`src/rtl/mdac_tdm_pkg.sv`:
```
// Shared constants for the time-multiplexed signed x unsigned multiplier array:
// default widths, FSM encodings and width helpers.
package mdac_tdm_pkg;

  localparam int DEF_SIG_W    = 12;
  localparam int DEF_COEF_W   = 8;
  localparam int DEF_CHANNELS = 3;
  localparam int DEF_SHIFT    = 4;
  localparam int DEF_OUT_W    = 16;
  localparam int DEF_ROUND    = 0;
  localparam int DEF_SAT      = 0;

  localparam logic [1:0] ST_IDLE    = 2'd0;
  localparam logic [1:0] ST_RUN     = 2'd1;
  localparam logic [1:0] ST_PUBLISH = 2'd2;

  // Working width for formatting: product plus rounding guard bit, widened so
  // the output range and its saturation limits are always representable.
  function automatic int fmt_width(input int prod_w, input int out_w);
    return ((prod_w + 1 > out_w) ? prod_w + 1 : out_w) + 1;
  endfunction

  function automatic int cnt_width(input int n);
    return (n > 1) ? $clog2(n) : 1;
  endfunction

endpackage

```
`src/rtl/mdac_tdm_mult_sxu_reg.sv`:
```
// One-stage registered signed x unsigned multiplier; the unsigned operand is
// zero-extended so the product is a plain signed value of SIG_W+COEF_W bits.
module mult_sxu_reg
  import mdac_tdm_pkg::*;
#(
  parameter int SIG_W  = DEF_SIG_W,
  parameter int COEF_W = DEF_COEF_W
) (
  input  logic                            clk,
  input  logic                            rst_n,
  input  logic                            en,
  input  logic signed [SIG_W-1:0]         sig,
  input  logic        [COEF_W-1:0]        coef,
  output logic signed [SIG_W+COEF_W-1:0]  prod
);

  localparam int PROD_W = SIG_W + COEF_W;

  logic signed [PROD_W-1:0] sig_ext;
  logic signed [PROD_W-1:0] coef_ext;

  assign sig_ext  = PROD_W'(sig);
  assign coef_ext = PROD_W'($signed({1'b0, coef}));

  always_ff @(posedge clk or negedge rst_n) begin
    if (!rst_n) begin
      prod <= '0;
    end else if (en) begin
      prod <= sig_ext * coef_ext;
    end
  end

endmodule

```
`src/rtl/mdac_tdm.sv`:
```
// Snapshots CHANNELS operand pairs on a start strobe, multiplies them one per
// cycle through a shared multiplier and publishes the formatted vector at once.
module mdac_tdm
  import mdac_tdm_pkg::*;
#(
  parameter int SIG_W    = DEF_SIG_W,
  parameter int COEF_W   = DEF_COEF_W,
  parameter int CHANNELS = DEF_CHANNELS,
  parameter int SHIFT    = DEF_SHIFT,
  parameter int OUT_W    = DEF_OUT_W,
  parameter int ROUND    = DEF_ROUND,
  parameter int SAT      = DEF_SAT
) (
  input  logic                         clk,
  input  logic                         rst_n,
  input  logic                         iStart,
  input  logic [CHANNELS*SIG_W-1:0]    iSignal,
  input  logic [CHANNELS*COEF_W-1:0]   iCoef,
  input  logic                         iClrOverrun,
  output logic [CHANNELS*OUT_W-1:0]    oOut,
  output logic                         oValid,
  output logic                         oBusy,
  output logic                         oOverrun
);

  localparam int PROD_W = SIG_W + COEF_W;
  localparam int FMT_W  = fmt_width(PROD_W, OUT_W);
  localparam int CNT_W  = cnt_width(CHANNELS);
  localparam logic [CNT_W-1:0] LAST = CNT_W'(CHANNELS - 1);
  localparam logic signed [FMT_W-1:0] RND_ADD =
    (ROUND != 0 && SHIFT > 0) ? (FMT_W'(1) << ((SHIFT > 0) ? SHIFT - 1 : 0)) : '0;
  localparam logic signed [FMT_W-1:0] MAX_V =
    {{(FMT_W - OUT_W + 1){1'b0}}, {(OUT_W - 1){1'b1}}};
  localparam logic signed [FMT_W-1:0] MIN_V = ~MAX_V;

  logic [1:0]                      state_reg;
  logic [CNT_W-1:0]                cnt_reg;
  logic [CHANNELS*SIG_W-1:0]       sig_snap_reg;
  logic [CHANNELS*COEF_W-1:0]      coef_snap_reg;
  logic                            issue_vld_reg;
  logic [CNT_W-1:0]                issue_idx_reg;
  logic                            done_reg;
  logic [OUT_W-1:0]                shadow_reg [CHANNELS];
  logic [CHANNELS*OUT_W-1:0]       out_reg;
  logic                            valid_reg;
  logic                            busy_reg;
  logic                            overrun_reg;
  logic signed [PROD_W-1:0]        prod;
  logic signed [SIG_W-1:0]         sig_ch  [CHANNELS];
  logic        [COEF_W-1:0]        coef_ch [CHANNELS];
  logic                            run_en;

  for (genvar gi = 0; gi < CHANNELS; gi++) begin : g_unpack
    assign sig_ch[gi]  = sig_snap_reg[gi*SIG_W +: SIG_W];
    assign coef_ch[gi] = coef_snap_reg[gi*COEF_W +: COEF_W];
  end

  assign run_en = (state_reg == ST_RUN);

  mult_sxu_reg #(
    .SIG_W  (SIG_W),
    .COEF_W (COEF_W)
  ) u_mult (
    .clk   (clk),
    .rst_n (rst_n),
    .en    (run_en),
    .sig   (sig_ch[cnt_reg]),
    .coef  (coef_ch[cnt_reg]),
    .prod  (prod)
  );

  // Round, arithmetic shift, then either clamp or wrap to OUT_W bits.
  function automatic logic [OUT_W-1:0] fmt(input logic signed [PROD_W-1:0] p);
    logic signed [FMT_W-1:0] pe;
    logic signed [FMT_W-1:0] r;
    logic signed [FMT_W-1:0] s;
    pe = FMT_W'(p) + RND_ADD;
    r  = pe >>> SHIFT;
    s  = (r > MAX_V) ? MAX_V : ((r < MIN_V) ? MIN_V : r);
    return (SAT != 0) ? s[OUT_W-1:0] : r[OUT_W-1:0];
  endfunction

  always_ff @(posedge clk or negedge rst_n) begin
    if (!rst_n) begin
      issue_vld_reg <= 1'b0;
      issue_idx_reg <= '0;
      done_reg      <= 1'b0;
      for (int k = 0; k < CHANNELS; k++) shadow_reg[k] <= '0;
    end else begin
      issue_vld_reg <= run_en;
      issue_idx_reg <= cnt_reg;
      done_reg      <= issue_vld_reg && (issue_idx_reg == LAST);
      if (issue_vld_reg) shadow_reg[issue_idx_reg] <= fmt(prod);
    end
  end

  always_ff @(posedge clk or negedge rst_n) begin
    if (!rst_n) begin
      state_reg     <= ST_IDLE;
      cnt_reg       <= '0;
      sig_snap_reg  <= '0;
      coef_snap_reg <= '0;
      out_reg       <= '0;
      valid_reg     <= 1'b0;
      busy_reg      <= 1'b0;
      overrun_reg   <= 1'b0;
    end else begin
      valid_reg <= 1'b0;
      case (state_reg)
        ST_IDLE: begin
          if (iStart) begin
            sig_snap_reg  <= iSignal;
            coef_snap_reg <= iCoef;
            cnt_reg       <= '0;
            busy_reg      <= 1'b1;
            state_reg     <= ST_RUN;
          end
        end
        ST_RUN: begin
          if (cnt_reg == LAST) begin
            cnt_reg   <= '0;
            state_reg <= ST_PUBLISH;
          end else begin
            cnt_reg <= cnt_reg + CNT_W'(1);
          end
        end
        ST_PUBLISH: begin
          // done_reg pulses the cycle after the final slot lands in the shadow.
          if (done_reg) begin
            for (int k = 0; k < CHANNELS; k++) out_reg[k*OUT_W +: OUT_W] <= shadow_reg[k];
            valid_reg <= 1'b1;
            busy_reg  <= 1'b0;
            state_reg <= ST_IDLE;
          end
        end
        default: state_reg <= ST_IDLE;
      endcase
      if (iStart && state_reg != ST_IDLE) overrun_reg <= 1'b1;
      else if (iClrOverrun)               overrun_reg <= 1'b0;
    end
  end

  assign oOut     = out_reg;
  assign oValid   = valid_reg;
  assign oBusy    = busy_reg;
  assign oOverrun = overrun_reg;

endmodule

```
`config.mk`:
```
export PLATFORM = ihp-sg13g2
export DESIGN_NAME = mdac_tdm
export DESIGN_NICKNAME = d
export VERILOG_FILES = /design/src/rtl/mdac_tdm_pkg.sv /design/src/rtl/mdac_tdm_mult_sxu_reg.sv /design/src/rtl/mdac_tdm.sv
export SDC_FILE = /design/constraint.sdc
export NUM_CORES = 1
export LEC_CHECK = 0
export BUFFER_PORTS_ARGS = -buffer_cell sg13g2_buf_2
export CAP_MARGIN = 20
export CORE_MARGIN = 24
export CORE_UTILIZATION = 55
export DETAILED_ROUTE_END_ITERATION = 7
export GPL_ROUTABILITY_DRIVEN = 0
export HOLD_SLACK_MARGIN = 0.15
export PLACE_DENSITY = 0.74
export SLEW_MARGIN = 15
export SYNTH_ARGS = -nofsm -noshare
export SYNTH_HDL_FRONTEND = slang
export SYNTH_SLANG_ARGS = --single-unit
```
`constraint.sdc`:
```
create_clock -name clk -period 4.05 [get_ports clk]
set_input_delay 0.405 -clock clk [delete_from_list [all_inputs] [get_ports clk]]
set_output_delay 0.405 -clock clk [all_outputs]
set_load 0.005 [all_outputs]
```
==> metrics.md, run 1 <==
| Metric | Value |
|---|---|
| Status | `finished with violations` |
| Failing checks | `fanout limit` |
| Overflow after GRT | `0` |
| Cell variety after synth | `39` |
| Final Setup Violations | `0` |
| I/O pins | `between 100 and 150` |
| CTS sink count | `around 180` |
| Max_cap viols | `0` |
| Cell Area, Synth | `roughly 0.022 mm²` |
| CP cell instances | `buf_1 > buf_1 > mux2_1 > a22oi_1 > buf_1 > nor2_1 > xnor2_1 > xor2_1 > or3_2 > a21oi_1 > o21ai_1 > xor2_1 > nand3_1 > a221oi_1 > a21oi_2 > nor3_2 > a21oi_2 > or3_1 > xnor2_1 > o21ai_1` |
| Commonest non-fill, non-tap cell in the layout | `mux2_1` |
| Post-synthesis sequential area ratio | `a little over two fifths` |
| Drt pass-1 iters | `5` |
| Initial antenna violation count | `0` |
| Post-Syn Nets | `between 1k and 1.5k` |
| Vias | `between 9k and 10k` |
| Detail Route Antenna Nets | `0` |
| Final min period | `around 3600 ps` |
| Pins over their slew limit | `0` |
| Crit-path max FO | `7` |
| Drt total wl | `roughly 42,000 µm` |
| Num rows | `between 50 and 60` |
| Area Growth Syn to Fin | `11.1%` |
| Worst Path Required | `4300 ps` |
| CTS tree | `built` |
| CTS root buffer | `buf_8` |
| H-tree Lvls | `5` |
| Worst-path clk slew | `30 ps` |
| Clock tree buffer depth | `3` |
| Initial DRC Count | `between 700 and 800` |
| Placeable Area | `about 0.038 mm²` |
| PortBufs | `114` |
| Yosys Warn Count | `1` |
| Hold/Removal Path Class | `in -> reg` |
| Residual DRC | `0` |
| CP endpoint kind | `flop` |
| Final hold slack | `~210 ps` |
| Clk_skew | `about 16 ps` |
| RSZ-0062 raised after global routing | `false` |
| Clock Latency Late Sink | `between 300 and 400 ps` |
| Layout cell share with drive strength beyond 1 | `about an eighth` |
| Die Wd | `roughly 250 µm` |
| Max-fanout violation count | `1` |
| Initial Util | `roughly 56%` |
| Vias in the first global route | `around 10k` |
| DIE AREA | `just over 0.06 mm²` |
| Worst Setup Start Kind | `flop` |
| Final core utilization | `between 60% and 70%` |
| Fin. Hold Viols | `0` |
| Kind of critical path | `reg -> reg` |
| Post-CTS sizing | `0` |
| Crit-path max cell delay | `340 ps` |
| Post-DR vias/cell | `about 6.7` |
| Setup TNS | `0 ps` |
| Wirelength per Cell | `just under 30 µm` |
| Post-synthesis cell count | `1,256` |
| Avg Cell Area, Syn | `around 17 µm²` |
| Top delay family on crit path | `compound AO/OA/AOI/OAI gates` |
| Final nets | `between 1.5k and 2k` |
| Critical path's most frequent cell | `buf_1` |
| Taps Inserted | `0` |
| Main synth FF type | `dfrbpq_1` |
| Arrival time at the worst endpoint | `approximately 3900 ps` |
| First-pass GRT wire length | `between 60,000 and 70,000 µm` |
| Fin crit share | `between 80 and 90%` |
| Inserted Clock Buffers | `49` |
| Diodes inserted | `0` |
| Max Clock Freq | `around 0.28 GHz` |
| Worst-margin pin slew | `about 470 ps` |
| FF+latch count, synth | `between 150 and 200` |
| Gr usage total | `~9%` |
| Dpl hpwl | `32,800 µm` |
| Leading cell types in the layout, fill and taps excluded | `mux2_1, dfrbpq_1, buf_1` |
| Die height | `approximately 250 µm` |
| Critical-path top delay cell | `a22oi_1` |
| Headroom to the max-slew limit | `81.4%` |
| Critical path buffers and inverters | `3` |
| Largest net degree at the start of global routing | `17` |
layout make-up:
class / count / area [µm²]
Multi-Input combinational cell: 961 / 11400
Sequential cell: 183 / 8960
Inverter: 16 / 88.9
Clock inverter: 9 / 49.0
Clock buffer: 49 / 1500
Timing Repair Buffer: 236 / 1930
Fill cell: 1919 / 14200
cells in the mapped netlist (5+ instances only):
cell type / count / area (µm²)
mux2_1: 199 / 3610
dfrbpq_1: 183 / 8960
nand2_1: 117 / 849
o21ai_1: 104 / 943
xnor2_1: 95 / 1380
nor2_1: 87 / 631
a21oi_1: 53 / 481
a22oi_1: 53 / 575
buf_1: 37 / 269
a221oi_1: 32 / 464
buf_2: 32 / 290
nor2b_1: 31 / 281
xor2_1: 26 / 377
nand3_1: 24 / 218
nand2b_1: 22 / 200
nand4_1: 22 / 240
and2_1: 18 / 163
a21o_1: 17 / 216
buf_4: 16 / 232
inv_1: 15 / 81.6
or3_1: 15 / 191
nor3_1: 12 / 109
buf_8: 9 / 212
and3_1: 6 / 76.2
nand3b_1: 6 / 76.2
or2_1: 5 / 45.4
path summary, 6_finish.rpt:
kind | startpoint | to | slack [ps] | cells after the start
min reg2reg | cnt_reg[0] | issue_idx_reg[0] | 280 | 0
max reg2reg | cnt_reg[0] | u_mult.prod[17] | 420 | 20
max in group asynchronous | rst_n | sig_snap_reg[18] | 2710 | 6
min in group asynchronous | rst_n | shadow_reg[43] | 270 | 1
min | iCoef[8] | coef_snap_reg[8] | 210 | 2
max | cnt_reg[0] | u_mult.prod[17] | 420 | 20
timing repair:
action,CTS,global route
hold buffers,1,0
endpoints found under the hold margin,1,0
setup buffers,0,0
layer usage:
metal   up-vias  wire length, µm  global-route usage [%]
Metal2     4438            20100                    21.0
Metal4       19             2260                   0.347
Metal5        -              102                       0
Metal3      314            19400                    15.3
Metal1     4970                -                       -
metrics by stage:
| step | instances | area, µm² | setup slack (ps) |
|---|---|---|---|
| 2_1_floorplan | 1256 | 21500 | 1200 |
| 3_3_place_gp | 1395 | 22300 | 554 |
| 3_5_place_dp | 1395 | 22300 | 460 |
| 4_1_cts | 1454 | 23900 | 479 |
| 5_1_grt | 1454 | 23900 | 159 |
| 6_report | 1454 | 23900 | 422 |
cell families after synthesis:
family,synth area share [%]
compound gates,12.7
xor+xnor,8.16
buf+inv,5.50
flops,41.7
mux,16.9
simple gates,15.1
worst reg2reg max path, stage delays in order, from the launching register on:
cell and delay, ps:
dfrbpq_1 240, buf_1 160, buf_1 220, mux2_1 250
a22oi_1 340, buf_1 230, nor2_1 100, xnor2_1 230
xor2_1 190, or3_2 140, a21oi_1 70, o21ai_1 200
xor2_1 210, nand3_1 90, a221oi_1 190, a21oi_2 90
nor3_2 140, a21oi_2 50, or3_1 190, xnor2_1 110
o21ai_1 80
Power of run 1 is not shown: default switching activity piles up to over one toggle a cycle in this logic, so the estimate is an artifact.
==> run 2: changes to the inputs <==
--- a/config.mk
+++ b/config.mk
@@ -12,8 +12,9 @@
 export DETAILED_ROUTE_END_ITERATION = 7
 export GPL_ROUTABILITY_DRIVEN = 0
 export HOLD_SLACK_MARGIN = 0.15
-export PLACE_DENSITY = 0.74
+export PLACE_DENSITY = 0.73
 export SLEW_MARGIN = 15
 export SYNTH_ARGS = -nofsm -noshare
 export SYNTH_HDL_FRONTEND = slang
+export SYNTH_HIERARCHICAL = 1
 export SYNTH_SLANG_ARGS = --single-unit
==> metrics.md, run 2 <==
| Metric | Value |
|---|---|
| Status | `finished with violations (unchanged)` |
| Failing checks | `fanout limit (unchanged)` |
| Max Clock Freq | `0.266 GHz (was 0.276 GHz)` |
| Max-fanout violation count | `1 (unchanged)` |
| Arrival time at the worst endpoint | `4010 ps (was 3880 ps)` |
| Dpl hpwl | `31,400 µm (was 32,800 µm)` |
| CP endpoint kind | `flop (unchanged)` |
| Final core utilization | `61.2% (was 62.7%)` |
| Crit-path max FO | `8 (was 7)` |
| I/O pins | `115 (unchanged)` |
| Hold buffer count at cts | `0 (was 1)` |
| Avg Cell Area, Syn | `16.5 µm² (was 17.1 µm²)` |
| Area Growth Syn to Fin | `9.23% (was 11.1%)` |
| Final WS setup | `296 ps (was 422 ps)` |
| Final nets | `1,642 (was 1,511)` |
| CTS tree | `built (unchanged)` |
| Detail Route Antenna Nets | `0 (unchanged)` |
| Post-Syn Nets | `1,442 (was 1,320)` |
| Setup slack, reg-to-reg | `300 ps (was 420 ps)` |
| Setup TNS | `0 ps (unchanged)` |
| Cell Area, Synth | `0.0228 mm² (was 0.0215 mm²)` |
| Largest net degree at the start of global routing | `17 (unchanged)` |
| Yosys Warn Count | `4 (was 1)` |
| Headroom to the max-slew limit | `82.9% (was 81.4%)` |
| Residual DRC | `0 (unchanged)` |
| Worst-path clk slew | `30 ps (about the same)` |
| Clock tree buffer depth | `3 (unchanged)` |
| Final Setup Violations | `0 (unchanged)` |
| Clk_skew | `13.0 ps (was 15.6 ps)` |
| Filler cell count | `2,059 (was 1,919)` |
| CTS root buffer | `buf_8 (unchanged)` |
| Layout cell share with drive strength beyond 1 | `11.9% (was 12.1%)` |
| Crit-path max cell delay | `280 ps (was 340 ps)` |
| Worst Path Required | `4310 ps (was 4300 ps)` |
| H-tree Lvls | `5 (unchanged)` |
| Hold Path Cell Cnt | `2 (unchanged)` |
| Overflow after GRT | `0 (unchanged)` |
| Final min period | `3750 ps (was 3630 ps)` |
| Post-synthesis cell count | `1,378 (was 1,256)` |
| Wirelength per Cell | `25.3 µm (was 28.8 µm)` |
| Gr usage total | `8.38% (was 9.03%)` |
| Initial antenna violation count | `0 (unchanged)` |
| Critical-path top delay cell | `o21ai_1 (was a22oi_1)` |
| Vias | `10.1k (was 9,741)` |
| CP cell instances | `inv_1 > buf_1 > buf_1 > a21oi_1 > o21ai_1 > buf_1 > a22oi_1 > o21ai_1 > xnor2_1 > xnor2_1 > xnor2_1 > xor2_1 > xor2_1 > o21ai_1 > nand3_1 > nand4_1 > a221oi_1 > buf_2 > a221oi_1 > nor4_2 > xnor2_1 > mux2_1 (was buf_1 > buf_1 > mux2_1 > a22oi_1 > buf_1 > nor2_1 > xnor2_1 > xor2_1 > or3_2 > a21oi_1 > o21ai_1 > xor2_1 > nand3_1 > a221oi_1 > a21oi_2 > nor3_2 > a21oi_2 > or3_1 > xnor2_1 > o21ai_1)` |
| Critical path's most frequent cell | `xnor2_1 (was buf_1)` |
| Worst Setup Start Kind | `flop (unchanged)` |
| Die height | `252 µm (was 246 µm)` |
| CTS sink count | `183 (unchanged)` |
| Initial Util | `56.0% (was 56.4%)` |
| Kind of critical path | `reg -> reg (unchanged)` |
| First-pass GRT wire length | `63,600 µm (was 65,600 µm)` |
| R2R depth | `22 (was 20)` |
| Leading cell types in the layout, fill and taps excluded | `dfrbpq_1, mux2_1, nand2_1 (was mux2_1, dfrbpq_1, buf_1)` |
| Fin crit share | `92.7% (was 89.6%)` |
| Vias in the first global route | `10.2k (was 9,977)` |
| Drt total wl | `40,000 µm (was 41,900 µm)` |
| Die Wd | `252 µm (was 246 µm)` |
| Placeable Area | `0.0407 mm² (was 0.0381 mm²)` |
| Diodes inserted | `0 (unchanged)` |
| Initial DRC Count | `557 (was 746)` |
| DIE AREA | `0.0633 mm² (was 0.0604 mm²)` |
| Hold/Removal Path Class | `in -> reg (unchanged)` |
| Taps Inserted | `0 (unchanged)` |
| Commonest non-fill, non-tap cell in the layout | `dfrbpq_1 (was mux2_1)` |
| Fin. Hold Viols | `0 (unchanged)` |
| Post-place setup slack | `160 ps (was 460 ps)` |
| Pins over their slew limit | `0 (unchanged)` |
| RSZ-0062 raised after global routing | `false (unchanged)` |
| Worst-margin pin slew | `428 ps (was 465 ps)` |
| Num rows | `53 (was 51)` |
| PortBufs | `114 (unchanged)` |
| Inserted Clock Buffers | `49 (unchanged)` |
| Max_cap viols | `0 (unchanged)` |
| Clock Latency Late Sink | `370 ps (was 380 ps)` |
| Drt pass-1 iters | `5 (unchanged)` |
| Post-DR vias/cell | `6.35 (was 6.70)` |
## run 2: final timing paths
kind / from / endpoint
setup / recovery: cnt_reg[0] / u_mult/prod[18]
hold / removal: iClrOverrun / oOverrun
setup reg to reg: cnt_reg[0] / u_mult/prod[18]
hold reg to reg: cnt_reg[1] / issue_idx_reg[1]
max in group asynchronous: rst_n / u_mult/prod[15]
min in group asynchronous: rst_n / u_mult/prod[5]
## run 2: through the flow
| stage | hold slack, ps | cells | cell area [µm²] |
|---|---|---|---|
| 6_report | 183 | 1585 | 24900 |
| 5_1_grt | 160 | 1585 | 24900 |
| 4_1_cts | 167 | 1574 | 24800 |
| 3_5_place_dp | 263 | 1516 | 23200 |
| 3_3_place_gp | 254 | 1516 | 23200 |
| 2_1_floorplan | 192 | 1378 | 22800 |
## run 2: timing repair
item                       CTS  global route
setup buffers                0            11
resized for setup            0             3
setup endpoints to repair    0             7
## run 2: layout make-up
class	instances	area, µm²	area share, %
flip-flops and latches	183	8960	36.0
repair buffers	257	2090	8.41
multi-input cells	1054	12100	48.6
clock buffers	49	1500	6.04
inverters	33	180	0.722
clock inverters	9	49.0	0.197
## run 2: critical path: cells and delay by family (launching register included)
kind / cells / cell delay (ps)
buffers and inverters: 5 / 880
muxes: 1 / 100
xor gates and xnor gates: 6 / 980
and+or+nand+nor: 3 / 430
AOI/OAI and AO/OA: 7 / 1080
DFF: 1 / 200
## run 2: layer usage
metal / wire length [µm] / part of all wire [%] / vias to the layer above / GRT usage (%)
Metal4: 1080 / 2.7 / 0 / 0.104
Metal5: 0 / 0 / - / 0
Metal1: - / - / 5312 / -
Metal2: 20400 / 51 / 4555 / 20.2
Metal3: 18500 / 46 / 191 / 13.9
Power of run 2 is left out for the same reason.
==> run 3: changes to the inputs <==
--- a/config.mk
+++ b/config.mk
@@ -5,7 +5,7 @@
 export SDC_FILE = /design/constraint.sdc
 export NUM_CORES = 1
 export LEC_CHECK = 0
-export BUFFER_PORTS_ARGS = -buffer_cell sg13g2_buf_2
+export BUFFER_PORTS_ARGS = -buffer_cell sg13g2_buf_4
 export CAP_MARGIN = 20
 export CORE_MARGIN = 24
 export CORE_UTILIZATION = 55
==> metrics.md, run 3 (synthesis gave the netlist of run 2 again) <==
| Metric | Value |
|---|---|
| Status | `finished with violations (unchanged)` |
| Failing checks | `fanout limit (unchanged)` |
| CTS root buffer | `buf_8 (unchanged)` |
| Clock Latency Late Sink | `380 ps (was 370 ps)` |
| Max Clock Freq | `0.266 GHz (about the same)` |
| Metal2 wire length | `20,700 µm (was 20,400 µm)` |
| Clk_skew | `19.0 ps (was 13.0 ps)` |
| Drt total wl | `41,000 µm (was 40,000 µm)` |
| Detail Route Antenna Nets | `0 (unchanged)` |
| Post-place setup slack | `124 ps (was 160 ps)` |
| Inserted Clock Buffers | `49 (unchanged)` |
| Routed Metal4 length | `1280 µm (was 1080 µm)` |
| Placeable Area | `0.0407 mm² (unchanged)` |
| Max-fanout violation count | `1 (unchanged)` |
| Vias | `10.2k (was 10.1k)` |
| Final nets | `1,656 (was 1,642)` |
| Hold/Removal Path Class | `in -> reg (unchanged)` |
| Residual DRC | `0 (unchanged)` |
| H-tree Lvls | `5 (unchanged)` |
| Worst Setup Start Kind | `flop (unchanged)` |
| Dpl hpwl | `31,500 µm (was 31,400 µm)` |
| Final min period | `3750 ps (about the same)` |
| Leading cell types in the layout, fill and taps excluded | `dfrbpq_1, mux2_1, nand2_1 (unchanged)` |
| Post-DR vias/cell | `6.39 (was 6.35)` |
| Filler cell count | `2,016 (was 2,059)` |
| DIE AREA | `0.0633 mm² (unchanged)` |
| Critical path's most frequent cell | `buf_1 (was xnor2_1)` |
| Arrival time at the worst endpoint | `4020 ps (was 4010 ps)` |
| Critical-path top delay cell | `or4_1 (was o21ai_1)` |
| Initial antenna violation count | `0 (unchanged)` |
| Diodes inserted | `0 (unchanged)` |
| Die height | `252 µm (unchanged)` |
| Crit-path max cell delay | `280 ps (about the same)` |
| Max_cap viols | `0 (unchanged)` |
| PortBufs | `114 (unchanged)` |
| Overflow after GRT | `0 (unchanged)` |
| Vias in the first global route | `10.5k (was 10.2k)` |
| CP endpoint kind | `flop (unchanged)` |
| CTS tree | `built (unchanged)` |
| First-pass GRT wire length | `65,900 µm (was 63,600 µm)` |
| Fin. Hold Viols | `0 (unchanged)` |
| Metal3 wire len | `19,000 µm (was 18,500 µm)` |
| Headroom to the max-slew limit | `82.5% (was 82.9%)` |
| CP cell instances | `buf_1 > buf_1 > nand3_1 > o21ai_1 > buf_2 > buf_1 > buf_1 > nand2_1 > xor2_1 > xnor2_1 > xor2_1 > xor2_1 > or3_1 > and2_1 > a21oi_1 > or4_1 > a221oi_1 > or4_1 > a22oi_1 > nor4_2 > xnor2_1 > mux2_1 (was inv_1 > buf_1 > buf_1 > a21oi_1 > o21ai_1 > buf_1 > a22oi_1 > o21ai_1 > xnor2_1 > xnor2_1 > xnor2_1 > xor2_1 > xor2_1 > o21ai_1 > nand3_1 > nand4_1 > a221oi_1 > buf_2 > a221oi_1 > nor4_2 > xnor2_1 > mux2_1)` |
| Fin crit share | `92.7% (about the same)` |
| Largest net degree at the start of global routing | `17 (unchanged)` |
| Clock tree buffer depth | `3 (unchanged)` |
| Gr usage total | `8.67% (was 8.38%)` |
| Worst Path Required | `4320 ps (was 4310 ps)` |
| Worst-path clk slew | `30 ps (about the same)` |
| Crit-path max FO | `8 (unchanged)` |
| Final WS setup | `296 ps (about the same)` |
| Pins over their slew limit | `0 (unchanged)` |
| Layout cell share with drive strength beyond 1 | `11.7% (was 11.9%)` |
| Area Growth Syn to Fin | `12.4% (was 9.23%)` |
| Kind of critical path | `reg -> reg (unchanged)` |
| Highest Signal Layer | `Metal5 (was Metal4)` |
| Num rows | `53 (unchanged)` |
| Initial Util | `56.0% (unchanged)` |
| RSZ-0062 raised after global routing | `false (unchanged)` |
| Wirelength per Cell | `25.6 µm (was 25.3 µm)` |
| Final Setup Violations | `0 (unchanged)` |
| I/O pins | `115 (unchanged)` |
| Taps Inserted | `0 (unchanged)` |
| Die Wd | `252 µm (unchanged)` |
| Worst-margin pin slew | `440 ps (was 428 ps)` |
| CTS sink count | `183 (unchanged)` |
| Commonest non-fill, non-tap cell in the layout | `dfrbpq_1 (unchanged)` |
| Setup TNS | `0 ps (unchanged)` |
| Initial DRC Count | `548 (was 557)` |
| Drt pass-1 iters | `4 (was 5)` |
[run 3: cell types whose count changed in the layout (fill, tap and decap cells not counted), sizes merged]
cell,delta
buf,+13
dlygate4sd3,+1
[run 3: path summary, 6_finish.rpt]
| check | startpoint | end | slack (ps) | depth (start not counted) |
|---|---|---|---|---|
| min | iStart | oOverrun | 210 | 3 |
| max in group asynchronous | rst_n | sig_snap_reg[22] | 2630 | 6 |
| max | cnt_reg[1] | u_mult/prod[17] | 300 | 22 |
| min reg2reg | cnt_reg[0] | issue_idx_reg[0] | 260 | 0 |
| max reg2reg | cnt_reg[1] | u_mult/prod[17] | 300 | 22 |
| min in group asynchronous | rst_n | shadow_reg[13] | 240 | 1 |
[run 3: layout make-up]
| cell class | count | area (µm²) | share of cell area [%] |
|---|---|---|---|
| Multi-Input combinational cell | 1054 | 12100 | 47.2 |
| Sequential cell | 183 | 8960 | 35.0 |
| Timing Repair Buffer | 271 | 2830 | 11.0 |
| Clock buffer | 49 | 1500 | 5.87 |
| Inverter | 33 | 180 | 0.701 |
| Clock inverter | 9 | 49.0 | 0.191 |
[run 3: what timing repair did]
action,4_1_cts,5_1_grt
endpoints found under the setup margin,0,8
hold buffers,0,1
resized for setup,0,2
hold endpoints to repair,0,1
setup buffers,0,16
[run 3: stage by stage]
step | utilization (%) | area (µm²) | std cells | hold slack, ps
final | 63.0 | 25600 | 1599 | 208
after CTS | 62.6 | 25500 | 1582 | 154
after detailed placement | 58.8 | 23900 | 1524 | 253
after global routing | 63.0 | 25600 | 1599 | 178
after global placement | 58.8 | 23900 | 1524 | 241
after floorplan | - | 22800 | 1378 | 192
[run 3: metal layers]
layer / vias to the layer above / GRT usage [%]
Metal4: 2 / 0.111
Metal2: 4634 / 20.9
Metal3: 238 / 14.4
Metal5: - / 0
Metal1: 5340 / -
[run 3: critical path, delay by kind of cell, from the launching register on]
family / cells / cell delay, ps
DFF: 1 / 260
buffers and inverters: 5 / 910
muxes: 1 / 100
xor gates and xnor gates: 5 / 810
AOI/OAI and AO/OA: 4 / 460
and+or+nand+nor: 7 / 1120
Power of run 3 is left out for the same reason.
